==> src/rtl/pc_fetch_if.sv <==
// Fetch-stage bus: instruction-memory request/response channel plus the
// held-instruction hand-off channel towards decode.
interface pc_fetch_if;
  logic        imem_req;
  logic [31:0] imem_addr;
  logic        imem_gnt;
  logic        imem_rvalid;
  logic [31:0] imem_rdata;
  logic        inst_valid;
  logic [31:0] inst;
  logic [31:0] inst_pc;
  logic        inst_ready;

  modport master (
    output imem_req, imem_addr, inst_valid, inst, inst_pc,
    input  imem_gnt, imem_rvalid, imem_rdata, inst_ready
  );

  modport slave (
    input  imem_req, imem_addr, inst_valid, inst, inst_pc,
    output imem_gnt, imem_rvalid, imem_rdata, inst_ready
  );
endinterface

==> src/rtl/pc_fetch.sv <==
// Single-outstanding instruction fetch: request, wait for data, hold for decode,
// then advance the PC; a misaligned next PC parks the unit in a sticky fault.
module pc_fetch #(
  parameter logic [31:0] RESET_PC = 32'h0000_3000
) (
  input  logic              clk,
  input  logic              rst,
  input  logic [31:0]       pc_next,
  output logic [31:0]       pc_cur,
  output logic              fault,
  output logic [31:0]       retired_cnt,
  pc_fetch_if.master        bus
);

  typedef enum logic [1:0] {
    S_REQ   = 2'd0,
    S_WAIT  = 2'd1,
    S_HOLD  = 2'd2,
    S_FAULT = 2'd3
  } state_t;

  state_t      state_r;
  state_t      state_next_s;
  logic [31:0] pc_r;
  logic [31:0] inst_r;
  logic [31:0] inst_pc_r;
  logic        fault_r;
  logic [31:0] retired_cnt_r;
  logic        capture_s;
  logic        handoff_s;
  logic        aligned_s;

  // Next-state decode and the capture/hand-off strobes derived from the current state.
  always_comb begin
    state_next_s = state_r;
    capture_s    = 1'b0;
    handoff_s    = 1'b0;
    aligned_s    = (pc_next[1:0] == 2'b00);
    case (state_r)
      S_REQ: begin
        if (bus.imem_gnt) begin
          state_next_s = S_WAIT;
        end else begin
          state_next_s = S_REQ;
        end
      end
      S_WAIT: begin
        if (bus.imem_rvalid) begin
          capture_s    = 1'b1;
          state_next_s = S_HOLD;
        end else begin
          state_next_s = S_WAIT;
        end
      end
      S_HOLD: begin
        if (bus.inst_ready) begin
          handoff_s = 1'b1;
          if (aligned_s) begin
            state_next_s = S_REQ;
          end else begin
            state_next_s = S_FAULT;
          end
        end else begin
          state_next_s = S_HOLD;
        end
      end
      S_FAULT: begin
        state_next_s = S_FAULT;
      end
      default: begin
        state_next_s = S_REQ;
      end
    endcase
  end

  // State, PC, held instruction, fault flag and retire counter.
  always_ff @(posedge clk) begin
    if (rst) begin
      state_r       <= S_REQ;
      pc_r          <= RESET_PC;
      inst_r        <= 32'h0000_0000;
      inst_pc_r     <= 32'h0000_0000;
      fault_r       <= 1'b0;
      retired_cnt_r <= 32'h0000_0000;
    end else begin
      state_r <= state_next_s;
      if (capture_s) begin
        inst_r    <= bus.imem_rdata;
        inst_pc_r <= pc_r;
      end
      if (handoff_s) begin
        // Counter wraps silently; a misaligned target still retires the held word.
        retired_cnt_r <= retired_cnt_r + 32'd1;
        if (aligned_s) begin
          pc_r <= pc_next;
        end else begin
          fault_r <= 1'b1;
        end
      end
    end
  end

  // Outputs are direct decodes of registered state, so no combinational input-to-output path.
  assign bus.imem_req   = (state_r == S_REQ);
  assign bus.imem_addr  = pc_r;
  assign bus.inst_valid = (state_r == S_HOLD);
  assign bus.inst       = inst_r;
  assign bus.inst_pc    = inst_pc_r;
  assign pc_cur         = pc_r;
  assign fault          = fault_r;
  assign retired_cnt    = retired_cnt_r;

endmodule

==> src/flat_wrapper.sv <==
// flat-port wrapper written by rule: the top's interface ports become plain ports
module pc_fetch_flat 
#(
  parameter logic [31:0] RESET_PC = 32'h0000_3000
)
  (clk, rst, pc_next, pc_cur, fault, retired_cnt, bus_imem_req, bus_imem_addr, bus_inst_valid, bus_inst, bus_inst_pc, bus_imem_gnt, bus_imem_rvalid, bus_imem_rdata, bus_inst_ready);
  pc_fetch_if bus_i ();
  input  logic clk;
  input  logic rst;
  input  logic [31:0] pc_next;
  output logic [31:0] pc_cur;
  output logic fault;
  output logic [31:0] retired_cnt;
  output wire logic [$bits(bus_i.imem_req)-1:0] bus_imem_req;
  output wire logic [$bits(bus_i.imem_addr)-1:0] bus_imem_addr;
  output wire logic [$bits(bus_i.inst_valid)-1:0] bus_inst_valid;
  output wire logic [$bits(bus_i.inst)-1:0] bus_inst;
  output wire logic [$bits(bus_i.inst_pc)-1:0] bus_inst_pc;
  input wire logic [$bits(bus_i.imem_gnt)-1:0] bus_imem_gnt;
  input wire logic [$bits(bus_i.imem_rvalid)-1:0] bus_imem_rvalid;
  input wire logic [$bits(bus_i.imem_rdata)-1:0] bus_imem_rdata;
  input wire logic [$bits(bus_i.inst_ready)-1:0] bus_inst_ready;
  assign bus_imem_req = bus_i.imem_req;
  assign bus_imem_addr = bus_i.imem_addr;
  assign bus_inst_valid = bus_i.inst_valid;
  assign bus_inst = bus_i.inst;
  assign bus_inst_pc = bus_i.inst_pc;
  assign bus_i.imem_gnt = bus_imem_gnt;
  assign bus_i.imem_rvalid = bus_imem_rvalid;
  assign bus_i.imem_rdata = bus_imem_rdata;
  assign bus_i.inst_ready = bus_inst_ready;
  pc_fetch #(.RESET_PC(RESET_PC)) u_core (.clk(clk), .rst(rst), .pc_next(pc_next), .pc_cur(pc_cur), .fault(fault), .retired_cnt(retired_cnt), .bus(bus_i));
endmodule
==> config.mk <==
export PLATFORM = ihp-sg13g2
export DESIGN_NAME = pc_fetch_flat
export DESIGN_NICKNAME = d
export VERILOG_FILES = /design/src/rtl/pc_fetch_if.sv /design/src/rtl/pc_fetch.sv /design/src/flat_wrapper.sv
export SDC_FILE = /design/constraint.sdc
export NUM_CORES = 1
export LEC_CHECK = 0
export BUFFER_PORTS_ARGS = -buffer_cell sg13g2_buf_2
export CORE_MARGIN = 20
export CORE_UTILIZATION = 46
export DETAILED_ROUTE_END_ITERATION = 8
export PLACE_DENSITY = 0.78
export SLEW_MARGIN = 20
export SYNTH_ARGS = -nofsm -noshare
export SYNTH_HDL_FRONTEND = slang
export SYNTH_SLANG_ARGS = --single-unit
export TNS_END_PERCENT = 50
==> constraint.sdc <==
create_clock -name clk -period 1.3 [get_ports clk]
set_input_delay 0.195 -clock clk [delete_from_list [all_inputs] [get_ports clk]]
set_output_delay 0.195 -clock clk [all_outputs]
set_load 0.01 [all_outputs]
==> metrics.md, run 1 <==
| Metric | Value |
|---|---|
| Status | `finished with violations` |
| Failing checks | `max-fanout violations` |
| Post-Syn Area | `10700 um2` |
| Metal4 WL | `955 um` |
| CTS Root Buffer Type | `buf_8` |
| Most numerous cell in the Yosys netlist | `nand2_1` |
| Worst VDD drop | `9700 uV` |
| Longest Clk Path Bufs | `3` |
| RSZ-0062 raised after global routing | `true` |
| Power Density | `689 nW/um2` |
| Ant. Diodes | `0` |
| Post-synthesis xor/xnor area fraction | `3.95%` |
| Hold Path Depth | `3` |
| # DRC | `0` |
| Worst Path Max Fanout | `7` |
| Initial antenna violation count | `0` |
| Syn_area_per_cell | `17.1 um2` |
| GRT Residual Overflow | `0` |
| HP Class | `in2reg` |
| WP data arrival | `1.51 ns` |
| Initial Utilization | `47.7%` |
| GP Congestion | `0.549` |
| # clock sinks | `131` |
| WL Metal2 | `16.2 mm` |
| Worst Setup End Kind | `flop` |
| Endpoints failing setup | `0` |
| First-pass GRT wire length | `41.9 mm` |
| Final Power | `11.2 mW` |
| DIE AREA | `37000 um2` |
| Layout Nets | `around 1200` |
| Gr usage total | `10.1%` |
| Sequential share of the synthesized area | `60.2%` |
| Pre-Repair DR Iteration Count | `4` |
| Fin. max-slew vios | `0` |
| Via Count | `5597` |
| Area growth from synthesis to layout | `52.5%` |
| Final wirelength | `28.8 mm` |
| WL Metal3 | `11.6 mm` |
| Startpoint Class | `flop` |
| Fmax | `0.788 GHz` |
| TritonCTS clock tree | `built` |
| Area contributors post-synth | `dfrbpq_1 (60%), nand2_1 (13%), a21oi_1 (8.3%), buf_1 (4.8%), xor2_1 (3.3%)` |
| Mapped Cells | `625` |
| Tmin final | `1.27 ns` |
| Slowest CP cell | `dfrbpq_1` |
| Clock Latency Late Sink | `0.37 ns` |
| Slowest stage delay, CP | `0.18 ns` |
| Final hold viol count | `0` |
| Max cap viols | `0` |
| Setup TNS | `0 ns` |
| Syn. warnings | `1` |
| CP Cell Sequence | `nand3_1 -> buf_4 -> nor4_2 -> buf_2 -> buf_1 -> nand4_1 -> xor2_1 -> nor2_1` |
| Area of the core | `22400 um2` |
| Yosys reg bits | `131` |
| Library cells used by synthesis | `26` |
| Largest family of logic cells by synthesized area | `simple AND/OR/NAND/NOR gates` |
| Worst rel slew slack | `90.8%` |
| Synth cell count leaders | `nand2_1 (198), dfrbpq_1 (131), a21oi_1 (97)` |
| Share of layout cells above drive strength 1 | `~29%` |
| Worst Path Required | `1.54 ns` |
| DP HPWL | `20.1 mm` |
| Port bufs | `~230` |
| Area leader, netlist | `dfrbpq_1` |
| DRT antenna net count | `0` |
| LEAKAGE | `slightly above 500 nW` |
| Yosys top cell area share | `60.2%` |
| DIE HEIGHT | `192 um` |
| CTS buffer count | `slightly below 50` |
| Simple-gate portion of the synthesized area | `between 20% and 30%` |
| Initial drt markers | `363` |
| Compound-Gate Fraction of Synth Area | `~8.7%` |
| Slew @ Worst Pin | `0.231 ns` |
| Die Wd | `192 um` |
| Std cell rows | `39` |
| Tcrit/Tclk final | `a little over nine tenths` |
| Via density per instance | `5.10` |
| Vias in the first global route | `5669` |
| Worst Setup Path Type | `reg2reg` |
| Proportion of synthesized area in mux cells | `less than 1%` |
| # IOs | `~230` |
| Clock Skew | `0.00754 ns` |
| Worst Reg-to-Reg Cells | `8` |
| Clk pin slew, worst setup/hold paths | `0.02 ns` |
| Max-fanout violation count | `1` |
| Largest net degree at the start of global routing | `17` |
| N_taps | `0` |
| Htree depth | `5` |
| Main flop type after synthesis | `dfrbpq_1` |
| Worst hold slack | `0.0160 ns` |
| Wirelength per Cell | `roughly 26 um` |
[per-layer routing]
metal   global-route usage (%)  vias up  share of wire [%]
Metal3                    14.5      140                 40
Metal1                       -     2930                  -
Metal2                    27.2     2527                 56
Metal5                       0        -                  0
Metal4                   0.353        0                3.3
[power by group]
group | switching (mW) | internal (mW)
logic | 0.268 | 0.243
clock network | 1.49 | 3.65
registers | 0.0236 | 5.54
[layout by cell type (no fill, tap or decap)]
cell,synthesis,layout
nand3_1,13,13
tiehi,1,131
a21oi_1,97,97
and4_1,5,4
nor4_2,2,2
mux2_1,2,2
dlygate4sd3_1,0,53
inv_1,1,4
and4_2,0,1
a21oi_2,1,1
nand4_1,9,9
nor3_2,1,1
or3_1,3,3
nand2_2,0,1
dfrbpq_1,131,131
or2_2,0,1
nand2_1,198,197
buf_16,0,16
xnor2_1,5,5
and3_1,2,2
nor2_1,34,33
o21ai_1,4,4
nor2_2,0,1
or2_1,4,3
and2_1,7,7
buf_8,2,37
buf_4,1,8
buf_1,70,55
buf_2,2,246
nand3b_1,1,1
nor2b_1,5,5
xor2_1,24,24
[metrics by stage]
step                instances  cell area, um2  setup slack, ns  utilization (%)
finish                   1098           16300           0.0310             72.7
global route             1098           16300          -0.0934             72.7
CTS                      1089           16100          0.00754             72.0
detailed placement        987           13800           0.0287             61.6
global placement          987           13800           0.0465             61.6
floorplan                 755           11600           0.0732                -
[state kept, by name, summed over array words and instances (netlist names)]
register              flops
u_core.retired_cnt       32
u_core.state_r            2
u_core.fault              1
u_core.bus.imem_addr     32
u_core.bus.inst_pc       32
u_core.bus.inst          32
[critical path, delay by kind of cell (launching register included)]
family / cells / cell delay [ns]
xor gates and xnor gates: 1 / 0.12
buffers and inverters: 3 / 0.37
DFF: 1 / 0.18
and+or+nand+nor: 4 / 0.48
[final timing paths]
path | slack, ns | start | to
max | 0.03 | u_core.retired_cnt[5] | u_core.retired_cnt[17]
min | 0.02 | bus_imem_rdata[25] | u_core.bus.inst[25]
max reg2reg | 0.03 | u_core.retired_cnt[5] | u_core.retired_cnt[17]
min reg2reg | 0.29 | u_core.bus.inst[6] | u_core.bus.inst[6]
[final cells by class]
cell class / count / area, um2
sequential: 131 / 6420
fill: 986 / 6110
timing repair buffer: 366 / 3710
multi-input combinational: 417 / 3650
clock buffer: 49 / 1500
tie: 131 / 951
clock inverter: 3 / 16.3
inverter: 1 / 5.44
[logic make-up after synthesis]
logic type	count (synthesis)
mux	2
flops	131
other cells	1
xor+xnor	29
buf+inv	76
compound gates	102
simple gates	284
[repair_timing]
| action | in CTS | in global routing |
|---|---|---|
| cloned | 0 | 0 |
| gates resized for setup | 1 | 12 |
| hold endpoints to repair | 50 | 3 |
| setup buffers | 0 | 6 |
| pin swaps | 0 | 6 |
| hold buffers | 50 | 3 |
| setup endpoints to repair | 2 | 55 |
Note: power is estimated with default switching activity, not from simulation.
==> run 2: changes to the inputs <==
--- a/config.mk
+++ b/config.mk
@@ -9,6 +9,7 @@
 export CORE_MARGIN = 20
 export CORE_UTILIZATION = 46
 export DETAILED_ROUTE_END_ITERATION = 8
+export GPL_TIMING_DRIVEN = 0
 export PLACE_DENSITY = 0.78
 export SLEW_MARGIN = 20
 export SYNTH_ARGS = -nofsm -noshare
==> constraint.sdc (replaced) <==
create_clock -name clk -period 1.07 [get_ports clk]
set_input_delay 0.1605 -clock clk [delete_from_list [all_inputs] [get_ports clk]]
set_output_delay 0.1605 -clock clk [all_outputs]
set_load 0.01 [all_outputs]
==> run 2 against run 1 <==
Effect of this change:
- clock skew down 0.0022 ns
- non-clock buffer count up 87
- the run ends with max-fanout violations, negative setup slack unresolved
- core utilization up 8.6 points
- critical endpoint is now u_core.retired_cnt[20]
==> metrics.md, run 2 (same netlist as run 1, synthesis figures left out) <==
| Metric | Value |
|---|---|
| Startpoint Class | `flop` |
| Reg power frac | `between 40% and 50%` |
| N_taps | `0` |
| Max cap viols | `0` |
| Die Wd | `192 um` |
| LEAKAGE | `approximately 450 nW` |
| CTS buffer count | `49` |
| Largest net degree at the start of global routing | `17` |
| Status | `finished with violations` |
| Slowest stage delay, CP | `0.19 ns` |
| HP Class | `in2reg` |
| Fin. max-slew vios | `0` |
| Max-fanout violation count | `1` |
| Metal4 Usage GRT | `0.463%` |
| DIE HEIGHT | `roughly 190 um` |
| Std cell rows | `39` |
| Worst Setup End Kind | `flop` |
| Tcrit/Tclk final | `119%` |
| Metal2 Use GR | `between 20% and 30%` |
| Worst Setup Path Type | `reg2reg` |
| CP dominant cell by count | `buf_2` |
| Place WS | `-0.608 ns` |
| Fillers | `812` |
| Switching Share | `~16%` |
| Slew @ Worst Pin | `0.258 ns` |
| Via density per instance | `5.20` |
| Failing checks | `max-fanout violations, negative setup slack` |
| Worst VDD drop | `15300 uV` |
| GRT Residual Overflow | `0` |
| Fmax | `0.782 GHz` |
| Clock Latency Late Sink | `0.37 ns` |
| DP HPWL | `roughly 21 mm` |
| Vias in the first global route | `5878` |
| Slowest CP cell | `dfrbpq_2` |
| Placed Instances | `around 1000` |
| DIE AREA | `approximately 37000 um2` |
| Endpoints failing setup | `84` |
| Wirelength per Cell | `27.3 um` |
| Int Pwr | `11.7 mW` |
| Initial drt markers | `approximately 300` |
| Slack of the critical path | `-0.208 ns` |
| Most common cell after layout, fill and taps aside | `buf_2` |
| Clock Skew | `0.00538 ns` |
| Worst Path Required | `1.31 ns` |
| Longest Clk Path Bufs | `3` |
| Final hold viol count | `0` |
| Area growth from synthesis to layout | `70.6%` |
| Placed Instance Area | `14000 um2` |
| GRT Max-Usage Layer | `Metal2` |
| Switching pwr | `roughly 2.3 mW` |
| Via Count | `about 6200` |
| Pre-Repair DR Iteration Count | `4` |
| RSZ-0062 raised after global routing | `true` |
| Initial antenna violation count | `0` |
| Worst hold slack | `0.0479 ns` |
| Design area | `18200 um2` |
| CTS Root Buffer Type | `buf_8` |
| Final Power | `approximately 14 mW` |
| DRT antenna net count | `0` |
| Area of the core | `22400 um2` |
| Layout Nets | `1253` |
| WP data arrival | `1.52 ns` |
| Ant. Diodes | `0` |
| Setup TNS | `-5.89 ns` |
| Worst Path Max Fanout | `4` |
| Final core occ | `81.3%` |
| CP Cell Sequence | `nand3b_1 -> buf_4 -> nor4_2 -> buf_2 -> nand3_1 -> buf_2 -> xor2_1 -> nor2_1` |
| Clock power share | `a little under half` |
| # DRC | `0` |
| Worst rel slew slack | `roughly nine tenths` |
| # clock sinks | `131` |
| Power Density | `766 nW/um2` |
| Htree depth | `5` |
| Final wirelength | `around 32 mm` |
| Clk pin slew, worst setup/hold paths | `around 0.020 ns` |
| TritonCTS clock tree | `built` |
| Combinational share of power | `6.4%` |
| Share of layout cells above drive strength 1 | `35.9%` |
| Initial Utilization | `47.7%` |
| # IOs | `around 230` |
| First-pass GRT wire length | `44.6 mm` |
| Commonest cells after routing, fill and taps aside | `buf_2 (250), nand2_1 (168), tiehi (131)` |
| Gr usage total | `10.9%` |
| Tmin final | `1.28 ns` |
| Metal3 Resource Use GR | `about 16%` |
| Finished Layout Cells | `1186` |
| Port bufs | `230` |
| GP Congestion | `0.548` |
run 2: cell type report:
class                      count  area [um2]  area share, %
sequential                   131        6450           35.5
clock buffer                  50        1510           8.31
clock inverter                 3        16.3         0.0898
multi-input combinational    417        3900           21.5
tie                          131         951           5.23
timing repair buffer         382        4480           24.7
buffer                        71         865           4.76
inverter                       1        5.44         0.0299
run 2: worst max-delay path: cells and delay by family (launching register included):
kind,cells,cell delay [ns]
flops,1,0.19
buf+inv,3,0.37
xor+xnor,1,0.09
simple gates,4,0.49
run 2: path summary, 6_finish.rpt:
check	depth (start not counted)	slack [ns]	start	end
setup reg to reg	8	-0.21	u_core.state_r[0]	u_core.retired_cnt[20]
hold reg to reg	2	0.29	u_core.fault	u_core.fault
hold / removal	3	0.05	pc_next[13]	u_core.bus.imem_addr[13]
setup / recovery	8	-0.21	u_core.state_r[0]	u_core.retired_cnt[20]
run 2: power by group through the flow:
stage                     Combinational, mW  Clock [mW]  Sequential, mW
final                                 0.890        6.28            6.76
after floorplan                       0.210           0            6.81
after global placement                0.435           0            6.80
after detailed placement              0.473           0            6.81
after CTS                             0.697        6.28            6.76
after global routing                  0.949        6.56            6.76
run 2: what timing repair did:
| action | CTS | global route |
|---|---|---|
| resized for setup | 105 | 103 |
| endpoints found under the setup margin | 113 | 105 |
| hold buffers | 61 | 0 |
| pin swaps | 12 | 27 |
| endpoints found under the hold margin | 61 | 0 |
| setup buffers | 23 | 32 |
| gates cloned | 0 | 0 |
run 2: routing by layer:
metal | share of wire, % | wire length, um
Metal3 | 40 | 12800
Metal2 | 55 | 17900
Metal5 | 0 | 0
Metal4 | 5.1 | 1660
==> run 3: changes to the inputs <==
--- a/config.mk
+++ b/config.mk
@@ -7,10 +7,12 @@
 export LEC_CHECK = 0
 export BUFFER_PORTS_ARGS = -buffer_cell sg13g2_buf_2
 export CORE_MARGIN = 20
-export CORE_UTILIZATION = 46
+export CORE_UTILIZATION = 55
+export CTS_BUF_LIST = sg13g2_buf_16
+export CTS_CLUSTER_DIAMETER = 200
 export DETAILED_ROUTE_END_ITERATION = 8
 export GPL_TIMING_DRIVEN = 0
-export PLACE_DENSITY = 0.78
+export PLACE_DENSITY = 0.88
 export SLEW_MARGIN = 20
 export SYNTH_ARGS = -nofsm -noshare
 export SYNTH_HDL_FRONTEND = slang
==> constraint.sdc (replaced) <==
create_clock -name clk -period 1.5 [get_ports clk]
set_input_delay 0.225 -clock clk [delete_from_list [all_inputs] [get_ports clk]]
set_output_delay 0.225 -clock clk [all_outputs]
set_load 0.01 [all_outputs]
==> run 3 against run 2 <==
Effect of this change:
- the flow finishes with violations (max-fanout violations)
- worst setup slack better by 0.30 ns
- global-route usage rose by 1.7 points
- sequential cell count is the same
- via count is 5.6% lower
- clock power about the same
- clock skew up 0.0049 ns
- sequential share of layout area increased by 4.0 points
- non-clock buffer count decreased by 108
- combinational power fell by 59%
- total power shrank 17%
- routed wire length decreased by 5.3%
- cell count down 9.2%
- critical endpoint is now u_core.bus.inst[11]
- largest cell class unchanged
==> metrics.md, run 3 (same netlist as run 1, synthesis figures left out) <==
| Metric | Value |
|---|---|
| Worst rel slew slack | `around 91%` |
| Vias in the first global route | `5754` |
| Final wirelength | `30.7 mm` |
| Status | `finished with violations` |
| Placed Instance Area | `14000 um2` |
| N_taps | `0` |
| DIE HEIGHT | `179 um` |
| Tmin final | `1.41 ns` |
| DP HPWL | `20.8 mm` |
| GP Congestion | `0.557` |
| Clock Skew | `a little over 0.01 ns` |
| Commonest cells after routing, fill and taps aside | `buf_2 (242), nand2_1 (198), dfrbpq_1 (131), tiehi (131)` |
| Slew @ Worst Pin | `approximately 0.22 ns` |
| Gr usage total | `about an eighth` |
| Worst Reg-to-Reg Cells | `9` |
| Tcrit/Tclk final | `94.0%` |
| Area growth from synthesis to layout | `52.6%` |
| Longest Clk Path Bufs | `3` |
| Layout Nets | `between 1000 and 1500` |
| # DRC | `0` |
| Pre-Repair DR Iteration Count | `5` |
| Fin. max-slew vios | `0` |
| CTS Root Buffer Type | `buf_16` |
| Max-fanout violation count | `1` |
| GRT Residual Overflow | `0` |
| Htree depth | `5` |
| Via Count | `5818` |
| Final hold viol count | `0` |
| Max cap viols | `0` |
| Worst Path Required | `1.65 ns` |
| # clock sinks | `131` |
| Fmax | `0.709 GHz` |
| Worst flop-to-flop path startpoint | `u_core.state_r[0]` |
| Placed Instances | `about 1000` |
| HP Class | `in2reg` |
| Die Wd | `between 150 and 200 um` |
| DRT antenna net count | `0` |
| Final core occ | `86.1%` |
| Critical hold path startpoint | `bus_imem_rdata[19]` |
| Share of layout cells above drive strength 1 | `roughly 28%` |
| Hold Path Depth | `3` |
| Via density per instance | `5.40` |
| Std cell rows | `36` |
| Power Density | `707 nW/um2` |
| Endpoints failing setup | `0` |
| Clk pin slew, worst setup/hold paths | `0.02 ns` |
| Design area | `16300 um2` |
| Ant. Diodes | `0` |
| Worst Path Max Fanout | `8` |
| Wirelength per Cell | `28.5 um` |
| Failing checks | `max-fanout violations` |
| Area of the core | `18900 um2` |
| Initial antenna violation count | `0` |
| First-pass GRT wire length | `44.4 mm` |
| Port bufs | `230` |
| Worst Setup End Kind | `flop` |
| CTS buffer count | `49` |
| WP data arrival | `1.56 ns` |
| Initial Utilization | `between 50% and 60%` |
| Largest net degree at the start of global routing | `17` |
| Initial drt markers | `398` |
| Critical Path Start | `u_core.state_r[0]` |
| Worst Setup Path Type | `reg2reg` |
| Most common cell after layout, fill and taps aside | `buf_2` |
| Slack of the critical path | `about 0.090 ns` |
| Clock Latency Late Sink | `between 0.2 and 0.3 ns` |
| Finished Layout Cells | `1077` |
| LEAKAGE | `311 nW` |
| Place WS | `-0.190 ns` |
| # IOs | `232` |
| Startpoint Class | `flop` |
| Worst VDD drop | `11100 uV` |
| TritonCTS clock tree | `built` |
| Fillers | `approximately 640` |
| CTS Hold Buffers Added | `0` |
| DIE AREA | `roughly 32000 um2` |
==> run 3: cell types whose count changed in the layout (fill, tap and decap cells not counted), moves of 17 or more <==
cell	delta
nand2_2	-30
dlygate4sd3_1	-61
buf_16	+17
a21oi_2	-24
buf_8	-56
nand2_1	+30
a21oi_1	+24
==> run 3: per-stage QoR <==
stage	TNS, ns	hold WS [ns]	power [mW]
2_1_floorplan	0	0.295	5.01
3_3_place_gp	0	0.280	5.16
3_5_place_dp	-1.90	0.287	5.19
4_1_cts	0	0.0913	11.5
5_1_grt	-0.00510	0.0897	11.7
6_report	0	0.114	11.5
==> run 3: area by class of cell <==
cell class | count | area [um2] | area share, %
Buffer | 75 | 588 | 3.61
Clock buffer | 49 | 2220 | 13.7
Clock inverter | 3 | 16.3 | 0.100
Inverter | 1 | 5.44 | 0.0335
Multi-Input combinational cell | 417 | 3650 | 22.4
Sequential cell | 131 | 6420 | 39.5
Tie cell | 131 | 951 | 5.85
Timing Repair Buffer | 270 | 2420 | 14.9
==> run 3: what timing repair did <==
action	in CTS	in global routing
endpoints found under the setup margin	25	35
setup buffers	1	3
resized for setup	4	13
pin swaps	1	3
==> run 3: worst max-delay path, cell delays in order (launching register included) <==
cell and delay, ns:
dfrbpq_1 0.21, nand2_1 0.08, or2_1 0.08, buf_1 0.07, buf_1 0.13, buf_4 0.16
buf_1 0.13, buf_1 0.19, nand2_1 0.12, a21oi_1 0.11
==> run 3: worst paths after layout <==
check                             end  slack [ns]
hold reg to reg   u_core.bus.inst[14]        0.29
setup / recovery  u_core.bus.inst[11]        0.09
setup reg to reg  u_core.bus.inst[11]        0.09
hold / removal    u_core.bus.inst[19]        0.11
==> run 3: per-layer routing <==
metal   track usage, %  wire (um)  vias up  part of all wire (%)
Metal1               -          -     2886                     -
Metal2            34.7      16800     2687                    55
Metal3            17.4      12200      239                    40
Metal4           0.570       1610        6                   5.2
Metal5               0         55        -                  0.18
==> run 3: power breakdown <==
group / total (mW) / switching [mW] / internal (mW)
Sequential: 4.83 / 0.0238 / 4.80
Combinational: 0.368 / 0.232 / 0.137
Clock: 6.31 / 1.58 / 4.73
